### config.mk
export PLATFORM = ihp-sg13g2
export DESIGN_NAME = inst_fetch
export DESIGN_NICKNAME = d
export VERILOG_FILES = /design/src/rtl/rv32i_pkg.sv /design/src/rtl/inst_fetch_pc.sv /design/src/rtl/inst_fetch.sv
export SDC_FILE = /design/constraint.sdc
export NUM_CORES = 1
export LEC_CHECK = 0
export BUFFER_PORTS_ARGS = -buffer_cell sg13g2_buf_1
export CELL_PAD_IN_SITES_DETAIL_PLACEMENT = 1
export CELL_PAD_IN_SITES_GLOBAL_PLACEMENT = 1
export CORE_AREA = 18 18 150 179
export DETAILED_ROUTE_END_ITERATION = 8
export DIE_AREA = 0 0 168 197
export GPL_TIMING_DRIVEN = 0
export PLACE_DENSITY = 0.93
export SYNTH_ARGS = -nofsm -noshare
export SYNTH_HDL_FRONTEND = slang
export SYNTH_SLANG_ARGS = --single-unit
### constraint.sdc
create_clock -name clk -period 1.4 [get_ports clk]
set_clock_uncertainty 0.05 [all_clocks]
set_input_delay 0.14 -clock clk [delete_from_list [all_inputs] [get_ports clk]]
set_output_delay 0.14 -clock clk [all_outputs]
set_load 0.05 [all_outputs]
### src/rtl/rv32i_pkg.sv
// Shared RV32I front-end definitions: fetch FSM state type, reset PC default
// and the sequential PC increment.
package rv32i_pkg;

    typedef enum logic [1:0] {
        ST_FETCH  = 2'd0,
        ST_HOLD   = 2'd1,
        ST_HALTED = 2'd2
    } fetch_state_e;

    localparam logic [31:0] RESET_PC_DEFAULT = 32'h0100_0000;
    localparam logic [31:0] PC_INC           = 32'd4;

endpackage : rv32i_pkg

### src/rtl/inst_fetch_pc.sv
// Program counter register with its next-PC mux (reset / +4 / word-aligned
// redirect). Redirect wins over sequential increment.
module inst_fetch_pc
    import rv32i_pkg::*;
#(
    parameter logic [31:0] RESET_PC = RESET_PC_DEFAULT
) (
    input  logic        clk,
    input  logic        rst_n,
    input  logic        pc_inc,
    input  logic        pc_redirect,
    input  logic [29:0] redirect_word,
    output logic [31:0] pc
);

    logic [31:0] pc_d;

    always_comb begin
        pc_d = pc;
        if (pc_redirect) begin
            pc_d = {redirect_word, 2'b00};
        end else if (pc_inc) begin
            pc_d = pc + PC_INC;  // wraps modulo 2^32
        end
    end

    always_ff @(posedge clk or negedge rst_n) begin
        if (!rst_n) begin
            pc <= RESET_PC;
        end else begin
            pc <= pc_d;
        end
    end

endmodule : inst_fetch_pc

### src/rtl/inst_fetch.sv
// Instruction fetch stage: FETCH/HOLD/HALTED FSM, instruction hold register,
// misaligned-redirect pulse. Optional perf counter under FETCH_PERF_CNT_EN.
module inst_fetch
    import rv32i_pkg::*;
#(
    parameter logic [31:0] RESET_PC = RESET_PC_DEFAULT
) (
    input  logic         clk,
    input  logic         rst_n,
    output logic         imem_req,
    output logic [31:0]  imem_addr,
    input  logic         imem_ack,
    input  logic [31:0]  imem_rdata,
    output logic [31:0]  instr,
    output logic [31:0]  instr_pc,
    output logic         instr_valid,
    input  logic         instr_ready,
    input  logic         halt,
    input  logic         redirect,
    input  logic [31:0]  redirect_pc,
    output logic         halted,
    output logic         misalign_err,
    output logic [31:0]  fetch_count,
    output fetch_state_e fsm_state
);

    // Decoder handshake: an instruction transfers in any cycle where
    // instr_valid and instr_ready are both high; instr/instr_pc hold until then.
    fetch_state_e state_q, state_d;
    logic         handshake;
    logic         capture;
    logic         pc_inc;
    logic         pc_redirect;
    logic [31:0]  pc;

    assign handshake = instr_valid & instr_ready;

    always_comb begin
        state_d     = state_q;
        imem_req    = 1'b0;
        capture     = 1'b0;
        pc_inc      = 1'b0;
        pc_redirect = 1'b0;
        case (state_q)
            ST_FETCH: begin
                imem_req = 1'b1;
                if (redirect) begin
                    pc_redirect = 1'b1;  // same-cycle ack is discarded
                end else if (imem_ack) begin
                    capture = 1'b1;
                    state_d = ST_HOLD;
                end
            end
            ST_HOLD: begin
                if (handshake && halt) begin
                    state_d = ST_HALTED;
                end else if (redirect) begin
                    pc_redirect = 1'b1;
                    state_d     = ST_FETCH;
                end else if (handshake) begin
                    pc_inc  = 1'b1;
                    state_d = ST_FETCH;
                end
            end
            ST_HALTED: begin
                state_d = ST_HALTED;
            end
            default: begin
                state_d = ST_FETCH;
            end
        endcase
    end

    always_ff @(posedge clk or negedge rst_n) begin
        if (!rst_n) begin
            state_q      <= ST_FETCH;
            instr        <= '0;
            instr_pc     <= '0;
            instr_valid  <= 1'b0;
            misalign_err <= 1'b0;
        end else begin
            state_q      <= state_d;
            misalign_err <= pc_redirect & (|redirect_pc[1:0]);
            if (capture) begin
                instr       <= imem_rdata;
                instr_pc    <= pc;
                instr_valid <= 1'b1;
            end else if (state_d != ST_HOLD) begin
                instr_valid <= 1'b0;
            end
        end
    end

    inst_fetch_pc #(
        .RESET_PC (RESET_PC)
    ) u_pc (
        .clk           (clk),
        .rst_n         (rst_n),
        .pc_inc        (pc_inc),
        .pc_redirect   (pc_redirect),
        .redirect_word (redirect_pc[31:2]),
        .pc            (pc)
    );

    assign imem_addr = pc;
    assign halted    = (state_q == ST_HALTED);
    assign fsm_state = state_q;

`ifdef FETCH_PERF_CNT_EN
    logic [31:0] count_q;
    logic        accept;

    assign accept = (state_q == ST_HOLD) & handshake & ~halt;

    always_ff @(posedge clk or negedge rst_n) begin
        if (!rst_n) begin
            count_q <= '0;
        end else if (accept && (count_q != 32'hFFFF_FFFF)) begin
            count_q <= count_q + 32'd1;
        end
    end

    assign fetch_count = count_q;
`else
    assign fetch_count = '0;
`endif

endmodule : inst_fetch
==> results of run 1 <==
metal layers:
metal | vias to the layer above | global-route usage [%] | share of wire [%] | routed length [um]
Metal1 | 2088 | - | - | -
Metal2 | 2111 | 28.6 | 54 | 14700
Metal3 | 154 | 14.8 | 41 | 11000
Metal4 | 0 | 0.386 | 4.8 | 1280
Metal5 | - | 0 | 0 | 0
repair_timing:
item                                   CTS  global route
endpoints found under the hold margin   58             2
pin swaps                               16            27
setup endpoints to repair               79            31
setup buffers                           17            22
hold buffers                            58             2
resized for setup                       34            16
gates cloned                             0             0
worst max-delay path: cells and delay by family, from the launching register on:
kind | cells | cell delay [ps]
AOI/OAI and AO/OA | 1 | 130
buffers and inverters | 3 | 270
and+or+nand+nor | 3 | 480
DFF | 1 | 210
xor gates and xnor gates | 1 | 160
area by class of cell:
class                   count  area [um2]
clock buffers              32         858
plain buffers              53         468
multi-input cells         237        2840
tie cells                  36         261
fillers                  1347        8750
flip-flops and latches     96        4720
inverters                   8        45.4
repair buffers            297        2940
registers in the layout, indices dropped and copies added, names as in the netlist:
name and flops:
instr 32, instr_pc 30, u_pc.pc 30, instr_valid 1
fsm_state 2, misalign_err 1
how the worst max path moves through the flow:
stage | to | depth (start not counted)
after floorplan | u_pc.pc[22] | 7
after global placement | instr_pc[21] | 1
after detailed placement | u_pc.pc[26] | 9
after CTS | u_pc.pc[25] | 7
after global routing | u_pc.pc[23] | 7
final | u_pc.pc[23] | 8
where the power goes:
group / total, mW / switching [mW] / internal (mW)
combinational: 2.47 / 1.75 / 0.718
clock: 2.74 / 0.907 / 1.83
sequential: 4.78 / 0.288 / 4.49
synthesized netlist by cell type, types with 5 or more instances:
library cell  number
xnor2_1            7
mux2_1            56
buf_1             50
nand4_1           19
dfrbpq_1          96
a21o_1             5
xor2_1            17
inv_1              8
o21ai_1           34
nor3_1             5
nor2_1            11
nor2b_1            7
nand2_1           39
and2_1             8
nand3_1           12
per-stage QoR:
stage | hold WS [ps] | power [mW]
floorplan | 169 | 6.36
global placement | 222 | 6.96
detailed placement | 231 | 7.05
CTS | 0.370 | 9.90
global route | 5.30 | 10.3
finish | 16.0 | 9.99
cells by family (layout without fill, tap and decap cells):
family          Yosys count  after routing
buf+inv                  63            390
flops                    96             96
other cells               1             36
mux                      56             56
xor+xnor                 24             24
simple gates            113            113
compound gates           44             44
==> results.json, run 1 <==
{
  "firstDrtPassIters": 4,
  "arrival_ps": 1530,
  "reg2reg_depth": 8,
  "yosysTopAreaCellShare_pct": 58.8,
  "ys_seq_elements": 96,
  "max_stage_delay_ps": 210,
  "rsz0062_at_grt": "yes",
  "totalWireLength_um": 26900,
  "p_per_area_nw_per_um2": 823,
  "fp.dieArea_um2": 33100,
  "grt_pass1_vias": 4500,
  "worst_setup_path_start_kind": "register",
  "slew_violations": 0,
  "worstMarginPinSlew_ps": 275,
  "start_util_pct": 38.3,
  "finalInstanceArea_um2": 12100,
  "numPortBuffers": 167,
  "place_area_um2": 9710,
  "synthFlopType": "dfrbpq_1",
  "finalHoldViolations": 0,
  "dp_hpwl_um": 18500,
  "yosys_warnings": 1,
  "worstHoldEndpoint": "instr[11]",
  "clk_pin_slew_ps": 30,
  "worstPathRequired_ps": 1500,
  "path_cells": "nand3b_1 > nor3_2 > buf_8 > buf_16 > buf_16 > nand4_1 > xnor2_1 > o21ai_1",
  "most-common-layout-cells": "buf_1 (277), dfrbpq_1 (86), dlygate4sd3_1 (60), mux2_1 (56), nand2_1 (38)",
  "critPathSlowestCell": "dfrbpq_2",
  "reg2reg_setup_slack_ps": -30,
  "violations": "max-fanout violations, negative setup slack",
  "relSlewSlack_pct": 89.0,
  "vdd_drop_max_v": 0.00803,
  "drt_iter0_drc": 258,
  "grt_usage_pct": 10.5,
  "crit_type": "register to register",
  "stdcell_count": 759,
  "rows": 42,
  "final_common_cell": "buf_1",
  "avgRoutedWirePerCell_um": 35.4,
  "netlist_instances": 397,
  "post-route-drc-count": 0,
  "synth_xor_area_share_pct": 4.36,
  "drv_fanout": 1,
  "drive_above_1_share_pct": 8.56,
  "grt-ovfl-total": 0,
  "gp_congestion": 0.581,
  "clockBufferDepth": 2,
  "fin_crit_ps": 1430,
  "yosysUniqueCellTypes": 29,
  "worstHoldPathType": "primary input to register",
  "synthTopCellsByArea": "dfrbpq_1 (59%), mux2_1 (13%), buf_1 (4.5%), o21ai_1 (3.9%), nand2_1 (3.5%)",
  "cts_tree": "built",
  "finalCritPeriodShare_pct": 102,
  "antenna_found_initial": 0,
  "maxCapViolations": 0,
  "setup_viol": 3,
  "cts.sinks": 96,
  "grt_max_degree": 17,
  "dp.cells": 632,
  "nets": 816,
  "dp_slack_ps": -462,
  "taps": 0,
  "cts_root_buffer": "buf_8",
  "tritoncts.num_buffers": 17,
  "tns_ps": -53.8,
  "status": "complete, but fails checks",
  "viasPerCell": 5.74,
  "crit_start": "instr_valid",
  "yosysTopAreaCell": "dfrbpq_1",
  "cp_max_fo": 7,
  "path_common_cell": "buf_16",
  "fp.dieW_um": 168,
  "r2r-start": "instr_valid",
  "netlist_area_um2": 7990,
  "die_h_um": 197,
  "yosysSeqAreaShare_pct": 58.8,
  "core_um2": 20900,
  "timing.fmax_mhz": 698,
  "ios": 204,
  "worstHoldStart": "imem_rdata[11]",
  "p_leak_nw": 567,
  "cts_max_level": 4,
  "clk_latency_ps": 300,
  "area_delta_synth_final_pct": 51.8,
  "timing.rr.end": "u_pc.pc[23]",
  "setup_ws_ps": -31.9,
  "synth-compound-area-share_pct": 5.33,
  "synth_mux_area_share_pct": 12.7,
  "endpoint_kind": "register",
  "synth_comb_area_leader": "multiplexers",
  "grt_pass1_wl_um": 37700,
  "synthSimpleGateAreaFrac_pct": 12.6,
  "ant_nets": 0,
  "vias": 4353,
  "fin_util_pct": 58.1,
  "holdPathStages": 2,
  "antenna-diode-count": 0,
  "avgSynthCellArea_um2": 20.1
}
(Power assumes the default switching activity.)
==> run 2: changes to the inputs <==
- CORE_AREA: 18 18 150 179 -> 18 18 157 188
- DIE_AREA: 0 0 168 197 -> 0 0 175 206
- PLACE_DENSITY: 0.93 -> 0.85
==> results.json, run 2 (same netlist as run 1, synthesis figures left out) <==
{
  "status": "complete, but fails checks",
  "violations": "max-fanout violations",
  "ios": 204,
  "crit_start": "u_pc.pc[8]",
  "worst_setup_path_start_kind": "register",
  "timing.fmax_mhz": 725,
  "swShare_pct": 28.6,
  "relSlewSlack_pct": 89.3,
  "regMostFlops": "instr",
  "switching_power_mw": 2.83,
  "grt_pass1_vias": 4421,
  "viasPerCell": 5.35,
  "wl_metal3_um": 10200,
  "slew_violations": 0,
  "fin_crit_ps": 1380,
  "dp_slack_ps": -497,
  "totalWireLength_um": 24300,
  "metal4_length_um": 199,
  "die_h_um": 206,
  "largest_reg_flops": 32,
  "antenna-diode-count": 0,
  "antenna_found_initial": 0,
  "area_delta_synth_final_pct": 50.5,
  "crit_type": "register to register",
  "pwr-share-comb_pct": 24.5,
  "clk_pin_slew_ps": 30,
  "finalCritPeriodShare_pct": 98.5,
  "post-route-drc-count": 0,
  "ant_nets": 0,
  "nets": 810,
  "most-common-layout-cells": "buf_1 (273), dfrbpq_1 (84), dlygate4sd3_1 (60), mux2_1 (56), nand2_1 (37)",
  "finalInstanceArea_um2": 12000,
  "p_per_area_nw_per_um2": 821,
  "setup_viol": 0,
  "grt_max_degree": 17,
  "final_common_cell": "buf_1",
  "avgRoutedWirePerCell_um": 32.3,
  "worst_setup_path_endpoint": "u_pc.pc[25]",
  "cts.sinks": 96,
  "setup_ws_ps": 20.7,
  "r2r-start": "u_pc.pc[8]",
  "finalHoldViolations": 0,
  "fp.dieArea_um2": 36100,
  "grt_pass1_wl_um": 35500,
  "place_area_um2": 9710,
  "endpoint_kind": "register",
  "fp.dieW_um": 175,
  "fillers": 1516,
  "grt_usage_pct": 8.97,
  "top_regs": "instr (32), instr_pc (30), u_pc.pc (30)",
  "dp_hpwl_um": 18000,
  "taps": 0,
  "gp_congestion": 0.574,
  "p_leak_nw": 714,
  "multi_input_area_um2": 2840,
  "reg2reg_setup_slack_ps": 20,
  "ff_latch_area_um2": 4720,
  "tritoncts.num_buffers": 17,
  "internal_power_mw": 7.05,
  "arrival_ps": 1500,
  "clk_latency_ps": 290,
  "cp_max_fo": 8,
  "start_util_pct": 34.6,
  "drt_iter0_drc": 186,
  "worstMarginPinSlew_ps": 268,
  "vias": 4027,
  "seqPwrFrac_pct": 48.1,
  "core_um2": 23100,
  "cts_max_level": 4,
  "vdd_drop_max_v": 0.0153,
  "rows": 44,
  "rsz0062_at_grt": "yes",
  "clockBufferDepth": 2,
  "grt-ovfl-total": 0,
  "dp.cells": 633,
  "cts_tree": "built",
  "worstPathRequired_ps": 1520,
  "timing.rr.end": "u_pc.pc[25]",
  "cts_root_buffer": "buf_8",
  "maxCapViolations": 0,
  "numPortBuffers": 167,
  "reg2reg_depth": 7,
  "drv_fanout": 1,
  "metal2Wirelength_um": 13900,
  "power_frac_clock_pct": 27.3,
  "stdcell_count": 753,
  "firstDrtPassIters": 4,
  "drive_above_1_share_pct": 8.76,
  "worstHoldPathType": "primary input to register"
}
==> run 2: metal layers <==
layer / GRT usage [%] / part of all wire, %
Metal5: 0 / 0
Metal4: 0.0633 / 0.82
Metal3: 13.1 / 42
Metal2: 24.0 / 57
==> run 2: worst min path at each step <==
stage                     from           end  depth (start not counted)
6_report       redirect_pc[14]   u_pc.pc[14]                          3
5_1_grt         imem_rdata[12]     instr[12]                          2
4_1_cts               imem_ack  fsm_state[0]                          3
3_5_place_dp      instr_pc[23]  instr_pc[23]                          2
3_3_place_gp      instr_pc[12]  instr_pc[12]                          2
2_1_floorplan  redirect_pc[24]   u_pc.pc[24]                          1
==> run 2: final cells by class <==
cell class | instances | area share [%]
buffer | 53 | 3.85
sequential | 96 | 39.3
timing repair buffer | 291 | 23.6
clock buffer | 32 | 7.13
tie | 36 | 2.17
multi-input combinational | 237 | 23.6
inverter | 8 | 0.377
==> run 2: per-stage QoR <==
| stage | TNS [ps] | utilization [%] | hold slack [ps] | total power [mW] |
|---|---|---|---|---|
| 2_1_floorplan | 0 | - | 169 | 6.36 |
| 3_3_place_gp | -122040 | 41.0 | 222 | 6.96 |
| 3_5_place_dp | -16050 | 42.1 | 227 | 7.03 |
| 4_1_cts | 0 | 51.1 | 3.15 | 9.91 |
| 5_1_grt | -201 | 52.1 | 15.2 | 10.2 |
| 6_report | 0 | 52.1 | 28.0 | 9.88 |
==> run 2: what timing repair did <==
| item | in CTS | in global routing |
|---|---|---|
| setup buffers | 16 | 17 |
| hold endpoints to repair | 58 | 1 |
| pin swaps | 11 | 22 |
| setup endpoints to repair | 74 | 64 |
| hold buffers | 59 | 1 |
| resized for setup | 32 | 20 |
==> run 2: worst max-delay path, stage by stage, from the launching register on <==
cell	delay (ps)
dfrbpq_2	200
nand4_1	140
nor4_2	210
buf_2	140
buf_8	80
nand4_1	200
xor2_1	150
o21ai_1	90
==> run 2: power groups by stage <==
stage	clock [mW]	sequential [mW]	combinational [mW]
floorplan	0	5.75	0.610
global placement	0	4.78	2.18
detailed placement	0	4.79	2.25
CTS	2.76	4.76	2.38
global route	2.85	4.81	2.56
finish	2.70	4.76	2.42
